The PDK used here is ASAP7 with modified .lib files: the timing, capacitance and power values were changed, while the .lef, .gds and wire RC files are unchanged. All results below are for the modified .lib, and differ from what the original PDK gives.

## src/rtl/cycle_trainer_pkg.sv

```systemverilog
// Shared types and constants for the training-session scheduler.
package cycle_trainer_pkg;

    localparam int unsigned ADC_W = 12;
    localparam int unsigned SEQ_W = 8;

    localparam logic CH_TEMP  = 1'b0;
    localparam logic CH_PULSE = 1'b1;

    typedef enum logic [2:0] {
        IDLE,
        REQ_TEMP,
        REQ_PULSE,
        LOG,
        WAIT
    } state_e;

    function automatic logic is_req(input state_e s);
        return (s == REQ_TEMP) || (s == REQ_PULSE);
    endfunction

endpackage

```

## src/rtl/adc_watchdog.sv

```systemverilog
// Counts unacknowledged cycles of an outstanding ADC request; expire fires on the
// last permitted cycle so the scheduler abandons the request at the following edge.
module adc_watchdog #(
    parameter int unsigned ADC_TIMEOUT = 255
) (
    input  logic clock,
    input  logic reset,
    input  logic arm,
    input  logic ack,
    output logic expire
);
    localparam int unsigned CW = $clog2(ADC_TIMEOUT + 1);

    logic [CW-1:0] cnt_q, cnt_d;

    // An ack ends the current request, so the next channel starts from zero.
    always_comb begin
        cnt_d = cnt_q;
        if (!arm || ack) begin
            cnt_d = '0;
        end else if (cnt_q != CW'(ADC_TIMEOUT)) begin
            cnt_d = cnt_q + 1'b1;
        end
    end

    always_ff @(posedge clock or posedge reset) begin
        if (reset) begin
            cnt_q <= '0;
        end else begin
            cnt_q <= cnt_d;
        end
    end

    assign expire = arm & ~ack & (cnt_q == CW'(ADC_TIMEOUT - 1));

endmodule

```

## src/rtl/session_scheduler.sv

```systemverilog
// Sequences a training session: temperature then pulse conversion, then one logged record.
// Optional SESSION_STATS_EN adds a saturating per-session record_count output.
module session_scheduler #(
    parameter int unsigned ADC_W         = cycle_trainer_pkg::ADC_W,
    parameter int unsigned SAMPLE_PERIOD = 1000,
    parameter int unsigned ADC_TIMEOUT   = 255
) (
    input  logic                             clock,
    input  logic                             reset,
    input  logic                             button,
    input  logic                             adc_ack,
    input  logic [ADC_W-1:0]                 adc_data,
    output logic                             adc_req,
    output logic                             adc_ch,
    input  logic                             db_ready,
    output logic                             db_valid,
    output logic [ADC_W-1:0]                 db_temp,
    output logic [ADC_W-1:0]                 db_pulse,
    output logic [cycle_trainer_pkg::SEQ_W-1:0] db_seq,
    output logic                             active,
    output logic                             fault
`ifdef SESSION_STATS_EN
    ,
    output logic [15:0]                      record_count
`endif
);
    import cycle_trainer_pkg::*;

    localparam int unsigned WAIT_W = $clog2(SAMPLE_PERIOD);

    state_e             state_q, state_d;
    logic               button_q;
    logic               stop_pend_q, stop_pend_d;
    logic [ADC_W-1:0]   temp_q, temp_d;
    logic [ADC_W-1:0]   pulse_q, pulse_d;
    logic [SEQ_W-1:0]   seq_q, seq_d;
    logic [WAIT_W-1:0]  wait_q, wait_d;
    logic               fault_q, fault_d;
    logic               adc_req_q, adc_req_d;
    logic               adc_ch_q, adc_ch_d;
    logic               db_valid_q, db_valid_d;
    logic               active_q, active_d;

    logic btn_edge, start, stop_now, ack, xfer, arm, expire;

    assign btn_edge = button & ~button_q;
    assign start    = (state_q == IDLE) & btn_edge;
    assign stop_now = stop_pend_q | btn_edge;
    assign ack      = adc_ack & adc_req_q;
    assign xfer     = db_valid_q & db_ready;
    assign arm      = is_req(state_q);

    adc_watchdog #(
        .ADC_TIMEOUT (ADC_TIMEOUT)
    ) u_watchdog (
        .clock  (clock),
        .reset  (reset),
        .arm    (arm),
        .ack    (ack),
        .expire (expire)
    );

    always_comb begin
        state_d     = state_q;
        stop_pend_d = stop_pend_q;
        temp_d      = temp_q;
        pulse_d     = pulse_q;
        seq_d       = seq_q;
        wait_d      = wait_q;
        fault_d     = fault_q;
        unique case (state_q)
            IDLE: begin
                if (btn_edge) begin
                    state_d = REQ_TEMP;
                    fault_d = 1'b0;
                end
            end
            REQ_TEMP, REQ_PULSE: begin
                // An ack always beats a same-cycle timeout; a stop only takes effect on the ack.
                if (ack) begin
                    if (state_q == REQ_TEMP) begin
                        temp_d = adc_data;
                    end else begin
                        pulse_d = adc_data;
                    end
                    stop_pend_d = 1'b0;
                    if (stop_now) begin
                        state_d = IDLE;
                    end else begin
                        state_d = (state_q == REQ_TEMP) ? REQ_PULSE : LOG;
                    end
                end else if (expire) begin
                    fault_d     = 1'b1;
                    stop_pend_d = 1'b0;
                    state_d     = IDLE;
                end else if (btn_edge) begin
                    stop_pend_d = 1'b1;
                end
            end
            LOG: begin
                if (xfer) begin
                    seq_d       = seq_q + 1'b1;
                    stop_pend_d = 1'b0;
                    wait_d      = WAIT_W'(SAMPLE_PERIOD - 1);
                    state_d     = stop_now ? IDLE : WAIT;
                end else if (btn_edge) begin
                    stop_pend_d = 1'b1;
                end
            end
            WAIT: begin
                if (btn_edge) begin
                    state_d = IDLE;
                end else if (wait_q == '0) begin
                    state_d = REQ_TEMP;
                end else begin
                    wait_d = wait_q - 1'b1;
                end
            end
            default: state_d = IDLE;
        endcase

        adc_req_d  = is_req(state_d);
        adc_ch_d   = (state_d == REQ_PULSE) ? CH_PULSE : CH_TEMP;
        db_valid_d = (state_d == LOG);
        active_d   = (state_d != IDLE);
    end

    always_ff @(posedge clock or posedge reset) begin
        if (reset) begin
            state_q     <= IDLE;
            button_q    <= 1'b0;
            stop_pend_q <= 1'b0;
            temp_q      <= '0;
            pulse_q     <= '0;
            seq_q       <= '0;
            wait_q      <= '0;
            fault_q     <= 1'b0;
            adc_req_q   <= 1'b0;
            adc_ch_q    <= 1'b0;
            db_valid_q  <= 1'b0;
            active_q    <= 1'b0;
        end else begin
            state_q     <= state_d;
            button_q    <= button;
            stop_pend_q <= stop_pend_d;
            temp_q      <= temp_d;
            pulse_q     <= pulse_d;
            seq_q       <= seq_d;
            wait_q      <= wait_d;
            fault_q     <= fault_d;
            adc_req_q   <= adc_req_d;
            adc_ch_q    <= adc_ch_d;
            db_valid_q  <= db_valid_d;
            active_q    <= active_d;
        end
    end

    assign adc_req  = adc_req_q;
    assign adc_ch   = adc_ch_q;
    assign db_valid = db_valid_q;
    assign db_temp  = temp_q;
    assign db_pulse = pulse_q;
    assign db_seq   = seq_q;
    assign active   = active_q;
    assign fault    = fault_q;

`ifdef SESSION_STATS_EN
    logic [15:0] count_q, count_d;

    always_comb begin
        count_d = count_q;
        if (start) begin
            count_d = '0;
        end else if (xfer && (count_q != 16'hFFFF)) begin
            count_d = count_q + 16'd1;
        end
    end

    always_ff @(posedge clock or posedge reset) begin
        if (reset) begin
            count_q <= '0;
        end else begin
            count_q <= count_d;
        end
    end

    assign record_count = count_q;
`endif

endmodule

```

## config.mk

```make
export PLATFORM = asap7
export DESIGN_NAME = session_scheduler
export DESIGN_NICKNAME = d
export VERILOG_FILES = /design/src/rtl/cycle_trainer_pkg.sv /design/src/rtl/adc_watchdog.sv /design/src/rtl/session_scheduler.sv
export SDC_FILE = /design/constraint.sdc
export NUM_CORES = 1
export LEC_CHECK = 0
export BUFFER_PORTS_ARGS = -buffer_cell BUFx4_ASAP7_75t_R
export CAP_MARGIN = 15
export CORE_AREA = 1 1 9.9 10.1
export CORNER = WC
export CTS_BUF_LIST = BUFx4_ASAP7_75t_R
export DETAILED_ROUTE_END_ITERATION = 8
export DIE_AREA = 0 0 10.9 11.1
export PLACE_DENSITY = 0.77
export SETUP_SLACK_MARGIN = 5.0
export SYNTH_ARGS = -nofsm -noshare
export SYNTH_HDL_FRONTEND = slang
export SYNTH_SLANG_ARGS = --single-unit
export TNS_END_PERCENT = 50
export WC_NLDM_LIB_FILES = /design/modified/asap7sc7p5t_AO_RVT_SS_nldm_211120.lib /design/modified/asap7sc7p5t_INVBUF_RVT_SS_nldm_220122.lib /design/modified/asap7sc7p5t_OA_RVT_SS_nldm_211120.lib /design/modified/asap7sc7p5t_SIMPLE_RVT_SS_nldm_211120.lib /design/modified/asap7sc7p5t_SEQ_RVT_SS_nldm_220123.lib
```

## constraint.sdc

```tcl
# times in ps, capacitances in fF
create_clock -name clock -period 435 [get_ports clock]
set_clock_uncertainty 20 [all_clocks]
set_input_delay 130.5 -clock clock [delete_from_list [all_inputs] [get_ports clock]]
set_output_delay 130.5 -clock clock [all_outputs]
set_load 2 [all_outputs]
```

## asap7_excerpts/config.mk

```make
# Some lines of asap7/config.mk
# A value set with ?= is a default, which the design's own settings replace.
export DONT_USE_CELLS          = *x1p*_ASAP7* *xp*_ASAP7*
export DONT_USE_CELLS          += SDF* ICG*
export PLACE_DENSITY ?= 0.60
export MIN_ROUTING_LAYER       ?= M2
export MIN_CLK_ROUTING_LAYER   ?= M4
export MAX_ROUTING_LAYER       ?= M7
```

## asap7_excerpts/tech.lef

```lef
# Some lines of asap7/lef/asap7_tech_1x_201209.lef
LAYER M2
  TYPE ROUTING ;
  DIRECTION HORIZONTAL ;
  WIDTH 0.018 ;
  PITCH 0.045 0.036 ;
END M2
LAYER M3
  TYPE ROUTING ;
  DIRECTION VERTICAL ;
  PITCH 0.036 ;
  WIDTH 0.018 ;
END M3
LAYER M4
  TYPE ROUTING ;
  DIRECTION HORIZONTAL ;
  PITCH 0.048 ;
  WIDTH 0.024 ;
END M4
LAYER M5
  TYPE ROUTING ;
  DIRECTION VERTICAL ;
  PITCH 0.048 ;
  WIDTH 0.024 ;
END M5
LAYER M6
  TYPE ROUTING ;
  DIRECTION HORIZONTAL ;
  PITCH 0.064 ;
  WIDTH 0.032 ;
END M6
LAYER M7
  TYPE ROUTING ;
  DIRECTION VERTICAL ;
  PITCH 0.064 ;
  WIDTH 0.032 ;
  TYPE ROUTING ;
  DIRECTION VERTICAL ;
END M7
# Some lines of asap7/lef/asap7sc7p5t_28_R_1x_220121a.lef
SITE asap7sc7p5t
  CLASS CORE ;
  SIZE 0.054 BY 0.270 ;
END asap7sc7p5t
```

## asap7_excerpts/setRC.tcl

```tcl
# Some lines of asap7/setRC.tcl
# kohm/um and fF/um, for estimates until the routed wires are extracted.
set_layer_rc -layer M2 -resistance 4.62311E-02 -capacitance 1.84542E-01
set_layer_rc -layer M3 -resistance 3.63251E-02 -capacitance 1.53955E-01
set_layer_rc -layer M4 -resistance 2.03083E-02 -capacitance 1.89434E-01
set_layer_rc -layer M5 -resistance 1.93005E-02 -capacitance 1.71593E-01
set_layer_rc -layer M6 -resistance 1.18619E-02 -capacitance 1.76146E-01
set_layer_rc -layer M7 -resistance 1.25311E-02 -capacitance 1.47030E-01
set_wire_rc -signal -resistance 3.23151E-02 -capacitance 1.73323E-01
set_wire_rc -clock -resistance 5.13971E-02 -capacitance 1.44549E-01
```

## asap7_excerpts/modified/cells.lib

```liberty
/* modified .lib (not the original values) */
/* An excerpt, not the whole library; the values are the modified ones that the flow read. It holds,
   for a selection of cell families, the type with the most instances after synthesis. Some cells of
   the worst setup path after synthesis are included. Some of that path's arcs have their delay
   table, with only the index points near the path's slews and loads. Of an arc's conditions, only
   those that set its delay on the path are kept. The other tables are samples, cut to their first
   index points. All files have the units and conditions of the first. Everything else is left out.
   */
/* /design/modified/asap7sc7p5t_AO_RVT_SS_nldm_211120.lib (modified) */
library (asap7sc7p5t_AO_RVT_SS_nldm_211120) {
  delay_model : table_lookup;
  capacitive_load_unit (1,ff);
  leakage_power_unit : "1pW";
  time_unit : "1ps";
  voltage_unit : "1V";
  input_threshold_pct_fall : 50;
  input_threshold_pct_rise : 50;
  nom_voltage : 0.63;
  output_threshold_pct_fall : 50;
  output_threshold_pct_rise : 50;
  slew_lower_threshold_pct_fall : 10;
  slew_lower_threshold_pct_rise : 10;
  slew_upper_threshold_pct_fall : 90;
  slew_upper_threshold_pct_rise : 90;
  lu_table_template (delay_template_7x7_x1) {
    variable_1 : input_net_transition;
    variable_2 : total_output_net_capacitance;
  }
  cell (AO21x1_ASAP7_75t_R) {
    area : 0.08748;
    leakage_power () {
      value : 3047.54;
    }
    pin (Y) {
      direction : output;
      function : "(A1 * A2) + (B)";
      timing () {
        related_pin : "A1";
        timing_sense : positive_unate;
        timing_type : combinational;
        cell_rise (delay_template_7x7_x1) {
          index_1 ("5, 10");
          index_2 ("0.72, 1.44, 2.88");
          values ( \
            "22.568, 27.3703, 36.218", \
            "23.7228, 28.528, 37.3744" \
          );
        }
      }
    }
    pin (A1) {
      direction : input;
      capacitance : 0.421895;
      rise_capacitance : 0.421895;
      fall_capacitance : 0.415789;
    }
    pin (A2) {
      direction : input;
      capacitance : 0.433167;
      rise_capacitance : 0.432971;
      fall_capacitance : 0.433167;
    }
    pin (B) {
      direction : input;
      capacitance : 0.433896;
      rise_capacitance : 0.43078;
      fall_capacitance : 0.433896;
    }
  }
}
/* /design/modified/asap7sc7p5t_INVBUF_RVT_SS_nldm_220122.lib (modified) */
library (asap7sc7p5t_INVBUF_RVT_SS_nldm_211120) {
  lu_table_template (delay_template_7x7_x1) {
    variable_1 : input_net_transition;
    variable_2 : total_output_net_capacitance;
  }
  power_lut_template (power_template_7x7_x1) {
    variable_1 : input_transition_time;
    variable_2 : total_output_net_capacitance;
  }
  cell (BUFx2_ASAP7_75t_R) {
    area : 0.0729;
    leakage_power () {
      value : 3602.07;
    }
    pin (Y) {
      direction : output;
      function : "A";
      timing () {
        related_pin : "A";
        timing_sense : positive_unate;
        timing_type : combinational;
        cell_rise (delay_template_7x7_x1) {
          index_1 ("5, 10");
          index_2 ("1.44, 2.88");
          values ( \
            "14.8883, 18.1199", \
            "16.0456, 19.2916" \
          );
        }
      }
      internal_power () {
        related_pin : "A";
        rise_power (power_template_7x7_x1) {
          index_1 ("5, 10, 20");
          index_2 ("1.44, 2.88, 5.76");
          values ( \
            "0.106809, 0.111673, 0.115481", \
            "0.105332, 0.110034, 0.113882", \
            "0.102083, 0.106068, 0.11013" \
          );
        }
      }
    }
    pin (A) {
      direction : input;
      capacitance : 0.54702;
      rise_capacitance : 0.54702;
      fall_capacitance : 0.546885;
    }
  }
  cell (INVx1_ASAP7_75t_R) {
    area : 0.04374;
    leakage_power () {
      value : 1145.6;
    }
    pin (Y) {
      direction : output;
      function : "!A";
      timing () {
        related_pin : "A";
        timing_sense : negative_unate;
        timing_type : combinational;
        cell_fall (delay_template_7x7_x1) {
          index_1 ("5, 10");
          index_2 ("0.72, 1.44, 2.88");
          values ( \
            "4.77945, 6.86742, 10.9799", \
            "5.92272, 7.95025, 12.1017" \
          );
        }
      }
    }
    pin (A) {
      direction : input;
      capacitance : 0.601917;
      rise_capacitance : 0.601917;
      fall_capacitance : 0.601236;
    }
  }
}
/* /design/modified/asap7sc7p5t_OA_RVT_SS_nldm_211120.lib (modified) */
library (asap7sc7p5t_OA_RVT_SS_nldm_211120) {
  lu_table_template (delay_template_7x7_x1) {
    variable_1 : input_net_transition;
    variable_2 : total_output_net_capacitance;
  }
  cell (OA21x2_ASAP7_75t_R) {
    area : 0.10206;
    leakage_power () {
      value : 6838.16;
    }
    pin (Y) {
      direction : output;
      function : "(A1 * B) + (A2 * B)";
      timing () {
        related_pin : "A1";
        timing_sense : positive_unate;
        timing_type : combinational;
        cell_rise (delay_template_7x7_x1) {
          index_1 ("5, 10, 20");
          index_2 ("1.44, 2.88, 5.76");
          values ( \
            "32.6131, 38.8795, 49.8167", \
            "34.2667, 40.5417, 51.4825", \
            "37.9952, 44.2403, 55.1894" \
          );
        }
      }
    }
    pin (A1) {
      direction : input;
      capacitance : 0.420664;
      rise_capacitance : 0.416831;
      fall_capacitance : 0.420664;
    }
    pin (A2) {
      direction : input;
      capacitance : 0.445198;
      rise_capacitance : 0.445198;
      fall_capacitance : 0.444559;
    }
    pin (B) {
      direction : input;
      capacitance : 0.435919;
      rise_capacitance : 0.435919;
      fall_capacitance : 0.430949;
    }
  }
}
/* /design/modified/asap7sc7p5t_SIMPLE_RVT_SS_nldm_211120.lib (modified) */
library (asap7sc7p5t_SIMPLE_RVT_SS_nldm_211120) {
  lu_table_template (delay_template_7x7_x1) {
    variable_1 : input_net_transition;
    variable_2 : total_output_net_capacitance;
  }
  power_lut_template (power_template_7x7_x1) {
    variable_1 : input_transition_time;
    variable_2 : total_output_net_capacitance;
  }
  cell (AND3x1_ASAP7_75t_R) {
    area : 0.08748;
    leakage_power () {
      value : 3799.66;
    }
    pin (Y) {
      direction : output;
      function : "(A * B * C)";
      timing () {
        related_pin : "A";
        timing_sense : positive_unate;
        timing_type : combinational;
        cell_rise (delay_template_7x7_x1) {
          index_1 ("5, 10, 20");
          index_2 ("0.72, 1.44");
          values ( \
            "20.0651, 23.7152", \
            "20.8225, 24.4511", \
            "22.5586, 26.1979" \
          );
        }
      }
    }
    pin (A) {
      direction : input;
      capacitance : 0.510261;
      rise_capacitance : 0.508753;
      fall_capacitance : 0.510261;
    }
    pin (B) {
      direction : input;
      capacitance : 0.475354;
      rise_capacitance : 0.475354;
      fall_capacitance : 0.466845;
    }
    pin (C) {
      direction : input;
      capacitance : 0.474619;
      rise_capacitance : 0.474619;
      fall_capacitance : 0.464466;
    }
  }
  cell (NAND2x1_ASAP7_75t_R) {
    area : 0.08748;
    leakage_power () {
      value : 2223.38;
    }
    pin (Y) {
      direction : output;
      function : "(!A) + (!B)";
      timing () {
        related_pin : "A";
        timing_sense : negative_unate;
        timing_type : combinational;
        cell_rise (delay_template_7x7_x1) {
          index_1 ("5, 10, 20");
          index_2 ("0.72, 1.44, 2.88");
          values ( \
            "11.926, 15.7076, 23.1114", \
            "13.236, 17.05, 24.4845", \
            "16.0545, 19.8454, 27.2802" \
          );
        }
      }
      internal_power () {
        related_pin : "B";
        rise_power (power_template_7x7_x1) {
          index_1 ("5, 10, 20");
          index_2 ("0.72, 1.44");
          values ( \
            "0.0898037, 0.0926127", \
            "0.0861155, 0.0896326", \
            "0.0832515, 0.0851486" \
          );
        }
      }
    }
    pin (A) {
      direction : input;
      capacitance : 0.943397;
      rise_capacitance : 0.943397;
      fall_capacitance : 0.910268;
    }
    pin (B) {
      direction : input;
      capacitance : 0.942933;
      rise_capacitance : 0.942839;
      fall_capacitance : 0.942933;
    }
  }
  cell (NOR2x1_ASAP7_75t_R) {
    area : 0.08748;
    leakage_power () {
      value : 3895.29;
    }
    pin (Y) {
      direction : output;
      function : "(!A * !B)";
      timing () {
        related_pin : "A";
        timing_sense : negative_unate;
        timing_type : combinational;
        cell_rise (delay_template_7x7_x1) {
          index_1 ("5, 10, 20");
          index_2 ("0.72, 1.44, 2.88");
          values ( \
            "10.3191, 13.7602, 20.5672", \
            "11.5268, 14.9934, 21.8284", \
            "13.6176, 17.1101, 23.9867" \
          );
        }
      }
    }
    pin (A) {
      direction : input;
      capacitance : 0.921401;
      rise_capacitance : 0.89483;
      fall_capacitance : 0.921401;
    }
    pin (B) {
      direction : input;
      capacitance : 0.936541;
      rise_capacitance : 0.936541;
      fall_capacitance : 0.934852;
    }
  }
  cell (OR2x2_ASAP7_75t_R) {
    area : 0.08748;
    pin (Y) {
      direction : output;
      function : "(A) + (B)";
      timing () {
        related_pin : "B";
        timing_sense : positive_unate;
        timing_type : combinational;
        cell_fall (delay_template_7x7_x1) {
          index_1 ("20, 40");
          index_2 ("1.44, 2.88");
          values ( \
            "32.1998, 36.5442", \
            "37.38, 41.6902" \
          );
        }
      }
    }
    pin (A) {
      direction : input;
      capacitance : 0.473034;
      rise_capacitance : 0.464643;
      fall_capacitance : 0.473034;
    }
    pin (B) {
      direction : input;
      capacitance : 0.486821;
      rise_capacitance : 0.486821;
      fall_capacitance : 0.485815;
    }
  }
  cell (OR3x1_ASAP7_75t_R) {
    area : 0.08748;
    leakage_power () {
      value : 1886.73;
    }
    pin (Y) {
      direction : output;
      function : "(A) + (B) + (C)";
    }
    pin (A) {
      direction : input;
      capacitance : 0.549179;
      rise_capacitance : 0.549179;
      fall_capacitance : 0.548439;
    }
    pin (B) {
      direction : input;
      capacitance : 0.510903;
      rise_capacitance : 0.504309;
      fall_capacitance : 0.510903;
    }
    pin (C) {
      direction : input;
      capacitance : 0.511424;
      rise_capacitance : 0.50249;
      fall_capacitance : 0.511424;
    }
  }
  cell (OR4x1_ASAP7_75t_R) {
    area : 0.10206;
    pin (Y) {
      direction : output;
      function : "(A) + (B) + (C) + (D)";
      timing () {
        related_pin : "D";
        timing_sense : positive_unate;
        timing_type : combinational;
        cell_fall (delay_template_7x7_x1) {
          index_1 ("20, 40");
          index_2 ("0.72, 1.44, 2.88, 5.76");
          values ( \
            "49.5551, 54.799, 63.1779, 77.0556", \
            "52.2002, 57.4502, 65.8226, 79.6998" \
          );
        }
      }
    }
    pin (A) {
      direction : input;
      capacitance : 0.553988;
      rise_capacitance : 0.553988;
      fall_capacitance : 0.55117;
    }
    pin (B) {
      direction : input;
      capacitance : 0.50988;
      rise_capacitance : 0.503481;
      fall_capacitance : 0.50988;
    }
    pin (C) {
      direction : input;
      capacitance : 0.505853;
      rise_capacitance : 0.497947;
      fall_capacitance : 0.505853;
    }
    pin (D) {
      direction : input;
      capacitance : 0.524946;
      rise_capacitance : 0.515291;
      fall_capacitance : 0.524946;
    }
  }
  cell (OR5x1_ASAP7_75t_R) {
    area : 0.11664;
    pin (Y) {
      direction : output;
      function : "(A) + (B) + (C) + (D) + (E)";
      timing () {
        related_pin : "E";
        timing_sense : positive_unate;
        timing_type : combinational;
        cell_fall (delay_template_7x7_x1) {
          index_1 ("5, 10, 20");
          index_2 ("0.72, 1.44");
          values ( \
            "58.6305, 64.516", \
            "59.5957, 65.4836", \
            "61.1821, 67.0596" \
          );
        }
      }
    }
    pin (A) {
      direction : input;
      capacitance : 0.483058;
      rise_capacitance : 0.483058;
      fall_capacitance : 0.480976;
    }
    pin (B) {
      direction : input;
      capacitance : 0.434739;
      rise_capacitance : 0.428503;
      fall_capacitance : 0.434739;
    }
    pin (C) {
      direction : input;
      capacitance : 0.433194;
      rise_capacitance : 0.425076;
      fall_capacitance : 0.433194;
    }
    pin (D) {
      direction : input;
      capacitance : 0.434474;
      rise_capacitance : 0.424912;
      fall_capacitance : 0.434474;
    }
    pin (E) {
      direction : input;
      capacitance : 0.47167;
      rise_capacitance : 0.461119;
      fall_capacitance : 0.47167;
    }
  }
  cell (TIEHIx1_ASAP7_75t_R) {
    area : 0.04374;
    leakage_power () {
      value : 1.72664;
    }
    pin (H) {
      direction : output;
      function : "1";
    }
  }
  cell (XNOR2x1_ASAP7_75t_R) {
    area : 0.17496;
    pin (Y) {
      direction : output;
      function : "(A * B) + (!A * !B)";
      timing () {
        related_pin : "B";
        timing_sense : negative_unate;
        timing_type : combinational;
        when : "!A";
        cell_rise (delay_template_7x7_x1) {
          index_1 ("10, 20");
          index_2 ("0.72, 1.44");
          values ( \
            "10.6028, 13.7205", \
            "12.285, 15.4029" \
          );
        }
      }
    }
    pin (A) {
      direction : input;
      capacitance : 1.29558;
      rise_capacitance : 1.28447;
      fall_capacitance : 1.29558;
    }
    pin (B) {
      direction : input;
      capacitance : 1.30379;
      rise_capacitance : 1.29843;
      fall_capacitance : 1.30379;
    }
  }
  cell (XOR2x2_ASAP7_75t_R) {
    area : 0.16038;
    leakage_power () {
      value : 6747.64;
    }
    pin (Y) {
      direction : output;
      function : "(A * !B) + (!A * B)";
    }
    pin (A) {
      direction : input;
      capacitance : 0.787947;
      rise_capacitance : 0.728662;
      fall_capacitance : 0.787947;
    }
    pin (B) {
      direction : input;
      capacitance : 0.838075;
      rise_capacitance : 0.838075;
      fall_capacitance : 0.830631;
    }
  }
}
/* /design/modified/asap7sc7p5t_SEQ_RVT_SS_nldm_220123.lib (modified) */
library (asap7sc7p5t_SEQ_RVT_SS_nldm_220123) {
  lu_table_template (delay_template_7x7) {
    variable_1 : input_net_transition;
    variable_2 : total_output_net_capacitance;
  }
  power_lut_template (passive_power_template_7x1) {
    variable_1 : input_transition_time;
  }
  cell (DFFASRHQNx1_ASAP7_75t_R) {
    area : 0.37908;
    leakage_power () {
      value : 7408.12;
    }
    pin (QN) {
      direction : output;
      function : "IQN";
      timing () {
        related_pin : "CLK";
        timing_sense : non_unate;
        timing_type : rising_edge;
        cell_rise (delay_template_7x7) {
          index_1 ("5, 10");
          index_2 ("0.72, 1.44");
          values ( \
            "57.3124, 63.4918", \
            "58.7124, 64.9029" \
          );
        }
      }
    }
    pin (CLK) {
      direction : input;
      capacitance : 0.447001;
      rise_capacitance : 0.447001;
      fall_capacitance : 0.446398;
      internal_power () {
        when : "(!D * !RESETN * !SETN * !QN)";
        rise_power (passive_power_template_7x1) {
          index_1 ("5, 10");
          values ( \
            "0.127361, 0.126418" \
          );
        }
      }
    }
    pin (D) {
      direction : input;
      capacitance : 0.543645;
      rise_capacitance : 0.543645;
      fall_capacitance : 0.537344;
    }
    pin (RESETN) {
      direction : input;
      capacitance : 0.725146;
      rise_capacitance : 0.725146;
      fall_capacitance : 0.722098;
    }
    pin (SETN) {
      direction : input;
      capacitance : 1.0572;
      rise_capacitance : 1.0572;
      fall_capacitance : 1.05668;
    }
    ff (IQN,IQNN) {
      clear : "!SETN";
      clocked_on : "CLK";
      next_state : "!D";
      preset : "!RESETN";
    }
  }
}
```

# results with the modified .lib
After elaboration in Yosys (flattened, before gate mapping):

Cells that the tools add are included.

* flip-flop bits (word level): 60
* input port bits: 17
* output and inout bits: 37
* logic and storage cells: 83

* add/sub/neg operators: 3
* equality and inequality tests: 15
* muxes and demuxes: 26
* bitwise gates (word level): 9
* reduce and logical (&&, ||, !) cells: 17

Operator list (number)
* two-way mux 10 bit: 3
* two-way mux 3 bit: 7
* case mux 10 bit (2 select lines): 1
* adder 8 x 1 -> 8 bit (second input constant): 2
* two-way mux 8 bit: 2
* equality test 3 x 2 -> 1 bit (second input constant): 4
* != test 2 bit (second input constant): 6
* case mux 3 bit (4 select lines): 1
* zero test 10 bit: 1
* subtractor 10 x 1 -> 10 bit (second input constant): 1
* two-way mux 1 bit: 9
* equality test 8 bit (second input constant): 1
* != test 8 bit (second input constant): 1
* AND reduction 4 bit: 2
* nonzero test 2 bit: 4
* equality test 3 x 1 -> 1 bit (second input constant): 2
* AND reduction 3 bit: 2
* AND 1 bit: 5
* case mux 1 bit (2 select lines): 2
* equality test 3 bit (second input constant): 1
* zero test 3 bit: 1
* logical OR 1 bit: 3
* NOT 1 bit: 3
* nonzero test 3 bit: 1
* 5 further kinds: 5

Logic depth before layout (Yosys ltp):

* depth in word-level cells: 9
* mapped depth: 9

Modules after synthesis:

Synthesis repeated with hierarchy kept, for this count alone.

* cells, all modules: 337
* area, all modules: 46.292 sq um

By module, submodules not included
* session_scheduler: times used 1, cells an instance 287, area each 39.483 sq um, sequential area each 19.712 sq um
* adc_watchdog: times used 1, cells an instance 50, area each 6.809 sq um, sequential area each 3.033 sq um

Least setup slack after synthesis:

OpenSTA, ideal clock, no wires.

* kind: input to register
* start: in db_ready
* end: reg seq_q[7] (netlist: db_seq[7])
* library setup time: 26.2 ps
* arrival time: 354.1 ps
* required time: 388.8 ps
* path slack: 34.7 ps
* stages: 6
* buffers on the path: 0
* cells stage by stage: INVx1 OR5x1 OR4x1 OR4x1 OR2x2 XNOR2x1

* longest elaborated chain between the ends: 2

Ends and longest elaborated chain
* start: declaration: line session_scheduler.sv:15 `input logic db_ready,`
* AND 1 bit: line session_scheduler.sv:50 `assign xfer = db_valid_q & db_ready;`
* AND reduction 2 bit (no line)
* end signal: assignment: line session_scheduler.sv:148 `seq_q <= seq_d;`
* end: declaration: line session_scheduler.sv:36 `logic [SEQ_W-1:0] seq_q, seq_d;`

No other way between the ends.
A chain may end at the register's enable or synchronous reset.

Worst setup path in the final report:

* start: reg state_q[2]
* end: reg seq_q[7] (netlist: db_seq[7])

* longest elaborated chain between the ends: 2

Ends and longest elaborated chain
* start: declaration: line session_scheduler.sv:31 `state_e state_q, state_d;`
* start signal: assignment: line session_scheduler.sv:143 `state_q <= state_d;`
* equality test 3 x 2 -> 1 bit: line session_scheduler.sv:71 `unique case (state_q)`
* AND reduction 2 bit (no line)

No other way between the ends.

Cells and area after synthesis, for the excerpt's cell types:

Cells by type
* DFFASRHQNx1: number 60, total area 22.745 sq um
* INVx1: number 52, total area 2.274 sq um
* BUFx2: number 43, total area 3.135 sq um
* NAND2x1: number 38, total area 3.324 sq um
* OA21x2: number 30, total area 3.062 sq um
* OR3x1: number 15, total area 1.312 sq um
* AND3x1: number 14, total area 1.225 sq um
* XOR2x2: number 6, total area 0.962 sq um
* OR4x1: number 6, total area 0.612 sq um
* NOR2x1: number 5, total area 0.437 sq um
* OR2x2: number 4, total area 0.350 sq um
* AO21x1: number 3, total area 0.262 sq um
* OR5x1: number 2, total area 0.233 sq um
* XNOR2x1: number 1, total area 0.175 sq um
* TIEHIx1: number 1, total area 0.044 sq um
* other types (12): number 38, total area 4.432 sq um
* all cells: number 318, total area 44.586 sq um

Worst setup path after synthesis, arc by arc:

OpenSTA, ideal clock, no wires.

* kind: input to register
* input arrival: 130.5 ps

Arcs
* INVx1: pins A to Y, edge in and out rise to fall, input slew 0.0 ps, output load 0.47 fF, arc delay 2.9 ps, output arrival 133.4 ps
* OR5x1: pins E to Y, edge in and out fall to fall, input slew 3.9 ps, output load 1.07 fF, arc delay 61.3 ps, output arrival 194.7 ps
* OR4x1: pins D to Y, edge in and out fall to fall, input slew 25.3 ps, output load 2.47 fF, arc delay 61.5 ps, output arrival 256.2 ps
* OR4x1: pins D to Y, edge in and out fall to fall, input slew 33.3 ps, output load 1.21 fF, arc delay 54.9 ps, output arrival 311.0 ps
* OR2x2: pins B to Y, edge in and out fall to fall, input slew 23.0 ps, output load 1.30 fF, arc delay 32.6 ps, output arrival 343.6 ps
* XNOR2x1: pins B to Y, edge in and out fall to rise, input slew 14.1 ps, output load 0.54 fF, arc delay 10.5 ps, output arrival 354.1 ps

* arrival time: 354.1 ps
* required time: 388.8 ps
* path slack: 34.7 ps

# results with the modified .lib
==> results.tsv <==
stage	metric	value	unit
synth	ys_async_sr_fraction	100	%
clock_network	tritoncts	done	
synth	synth-compound-area-share	11.8	%
place	dp.cells	459	
place	portBuffers	53	
drt	drt-wirelength-per-cell	1.51	microns
global_routing	grt_start_max_net_pins	32	
final_layout	fill_cells	417	
sta	min_period	376	ps
drt	vias_per_cell	6.00	
sta	layout_worst_path_cycle_share	86.4	%
synth	yosysWarningCount	1	
sta	slew-limit-headroom	60.2	%
drt	routed_wl	715	microns
clock_network	ctsResizeCount	0	
final_layout	layoutNonFillerInstCount	474	
final_layout	antenna_cells	0	
setup_path	r2r_start	state_q[2]	
floorplan	die_area	121	sq um
min_path	worstHoldEndpoint	db_seq[7]	
clock_network	cts_made_buffers	9	
synth	synth_adder_area_share	0	%
sta	fmaxAchievable	2.66	GHz
run_status	run_status	completed	
setup_path	reg2reg_slack	59	ps
job	timing.max_cap.violations	0	
final_layout	finalCoreUtilization	67.5	%
floorplan	floorplan.rows	33	
sta	timing_hold_violations_final	0	
floorplan	initial_cell_density_of_the_core	56.5	%
min_path	worstHoldPathCells	2	
synth	yosys_register_bits	60	
synth	syn_area_per_cell	0.140	sq um
setup_path	crit_path_max_fanout	7	
setup_path	r2r_cells	6	
clock_network	root_buffer	BUFx4_ASAP7_75t_R	
setup_path	type_of_the_setup_path_with_the_least_slack	reg -> reg	
synth	synth-xor-area-share	4.35	%
drt	firstDrtPassIters	4	
drt	detailedRoute.firstIterationViolations	77	
clock_network	clock_tree.buffer_depth	2	
power_and_ir_drop	p_int	225	uW
synth	synth-simple-area-share	20.4	%
floorplan	io_pins	54	
clock_network	worst_setup_hold_path_clk_slew	19	ps
place	gp_routability_congestion	0.529	
clock_network	cts_setup_buffers	0	
synth	netlist_instances	318	
final_layout	multiInputGateArea	16.3	sq um
min_path	min-delay-start	db_seq[7]	
final_layout	final_design_area_no_fill	53.2	sq um
drt	drc	0	
global_routing	globalRouteTotalUtil	7.62	%
synth	netlist-cell-type-count	27	
synth	synthFlopType	DFFASRHQNx1_ASAP7_75t_R	
power_and_ir_drop	power_per_cell_area	7410	nW/um^2
clock_network	worst_skew_pair.late_latency	52	ps
clock_network	clock-sinks	60	
floorplan	dieWidth	10.9	microns
final_layout	areaGrowthSynthToFinish	19.4	%
power_and_ir_drop	leakagePower	1.04	uW
drt	m4RoutedLength	63	microns
setup_path	required_time_reported_for_the_critical_path_endpoint	443	ps
synth	synth_area	44.6	sq um
sta	timing.setup.tns	0	ps
drt	m3_wirelength	343	microns
place	hpwl	535	microns
sta	report.final.slew_viol_count	0	
setup_path	worstSetupEndpointType	register	
min_path	min_path_type	reg -> reg	
clock_network	cts.htree.levels	3	
drt	drt_m2_wl	267	microns
sta	setup_viol	0	
floorplan	design.core.area	78.9	sq um
drt	antenna_left	0	
sta	rsz0062_at_grt	no	
global_routing	number_of_global_route_vias_before_repair	2752	
sta	worst_slew_pin_slew	127	ps
floorplan	die_height	11.1	microns
synth	seq_area_frac_synth	51.0	%
clock_network	post_cts_hold_buffer_count	0	
synth	main_combinational_cell_family_by_area_after_synthesis	simple AND/OR/NAND/NOR gates	
final_layout	fin_nets	421	
power_and_ir_drop	worst_ir_drop_vdd	0.00172	V
global_routing	grt.overflow.total	0	
place	placedInstanceArea	51.9	sq um
setup_path	cp-start-kind	register	
drt	routed-via-count	2844	
final_layout	proportion_of_layout_cells_with_a_drive_suffix_above_1	32.6	%
setup_path	worstReg2RegEnd	db_seq[7]	
power_and_ir_drop	fraction_of_power_consumed_by_sequential_logic	34.4	%
power_and_ir_drop	clockPowerShare	18.8	%
global_routing	grt_pass1_wl	1200	microns
power_and_ir_drop	power.share.combinational	46.8	%
final_layout	ff_latch_area	22.7	sq um
power_and_ir_drop	switchingPower	169	uW
power_and_ir_drop	netSwitchingFraction	42.8	%
setup_path	critical_path_arrival	384	ps
## sequential cells by signal, summed over array words and instances, names as in the netlist
| name | cells |
|---|---|
| wait_q | 10 |
| button_q | 1 |
| db_seq | 8 |
| db_valid | 1 |
| u_watchdog.cnt_q | 8 |
| adc_ch | 1 |
| stop_pend_q | 1 |
| adc_req | 1 |
| db_pulse | 12 |
| fault | 1 |
| state_q | 3 |
| db_temp | 12 |
| active | 1 |
## worst max-delay path by stage
stage | endpoint | start | slack, ps
2_1_floorplan | db_seq[7] | db_ready | 35
3_3_place_gp | db_seq[7] | db_ready | 16
3_5_place_dp | db_seq[7] | db_ready | 14
4_1_cts | db_seq[7] | state_q[2] | 61
5_1_grt | db_seq[7] | state_q[2] | 51
6_report | db_seq[7] | state_q[2] | 59
## power groups by stage
stage,Sequential [uW],Combinational (uW),Clock (uW)
2_1_floorplan,134,157,0
3_3_place_gp,136,185,0
3_5_place_dp,137,186,0
4_1_cts,136,187,74.7
5_1_grt,139,197,78.7
6_report,136,185,74.1
## critical path: stages, from the launching register on
cell and delay (ps):
DFFASRHQNx1_ASAP7_75t_R 89, INVx1_ASAP7_75t_R 25, OR5x1_ASAP7_75t_R 63, OR4x1_ASAP7_75t_R 55, OR4x1_ASAP7_75t_R 55, OR2x2_ASAP7_75t_R 33, XNOR2x1_ASAP7_75t_R 11
## stage by stage
| stage | total power, uW | hold WS (ps) | worst slack [ps] |
|---|---|---|---|
| finish | 395 | 46.3 | 59.1 |
| global route | 414 | 50.5 | 51.3 |
| CTS | 397 | 47.4 | 61.1 |
| detailed placement | 323 | 47.3 | 14.5 |
| global placement | 321 | 46.3 | 16.1 |
| floorplan | 292 | 48.6 | 34.7 |
## cell type report
class	instances	area share (%)
Inverter	52	4.30
Clock buffer	11	2.11
Clock inverter	4	0.438
Tap cell	66	3.62
Multi-Input combinational cell	161	30.6
Timing Repair Buffer	60	11.3
Tie cell	60	4.93
Sequential cell	60	42.7
## cells by family (layout without fill, tap and decap cells)
logic type	Yosys count	count (layout)
AND/OR/NAND/NOR	100	100
XOR/XNOR	12	12
other	1	60
flip-flops	60	60
buffers and inverters	96	127
AO/OA/AOI/OAI	49	49
## placed cells by master, fill, tap and decap left out, drive strengths merged
master,netlist,final
AOI21,2,2
OR2,4,4
AO21,3,3
NOR2,5,5
AND4,4,4
XOR2,6,6
OAI21,7,7
OA21,30,30
NOR3,1,1
INV,52,56
AND5,3,3
OR3,15,15
XNOR2,6,6
TIEHI,1,60
OR4,6,6
OR5,2,2
AND2,8,8
BUF,44,71
OA211,4,4
AND3,14,14
AO221,1,1
AO32,1,1
NAND2,38,38
OAI22,1,1
DFFASRHQN,60,60
## Yosys cell counts, drive strengths merged (2+ instances only)
| cell type | count | share of area [%] |
|---|---|---|
| DFFASRHQN | 60 | 51 |
| OR3 | 15 | 2.9 |
| XOR2 | 6 | 2.2 |
| AOI21 | 2 | 0.52 |
| NOR2 | 5 | 0.98 |
| OR5 | 2 | 0.52 |
| NAND2 | 38 | 7.5 |
| INV | 52 | 5.1 |
| AND2 | 8 | 1.6 |
| OR4 | 6 | 1.4 |
| OR2 | 4 | 0.78 |
| AND5 | 3 | 0.78 |
| AO21 | 3 | 0.59 |
| AND3 | 14 | 2.7 |
| OA21 | 30 | 6.9 |
| BUF | 44 | 7.2 |
| OA211 | 4 | 1.0 |
| AND4 | 4 | 0.92 |
| OAI21 | 7 | 1.8 |
| XNOR2 | 6 | 2.2 |
## routing by layer
layer  global-route usage [%]  vias to the layer above  share of wire (%)
M6                          0                        0                  0
M3                       14.5                      158                 48
M5                       4.03                        0                5.6
M1                          -                     1092                  -
M2                       16.5                     1551                 37
M4                       2.69                       43                8.8
M7                          0                        -                  0
Note: power is estimated with default switching activity, not from simulation.
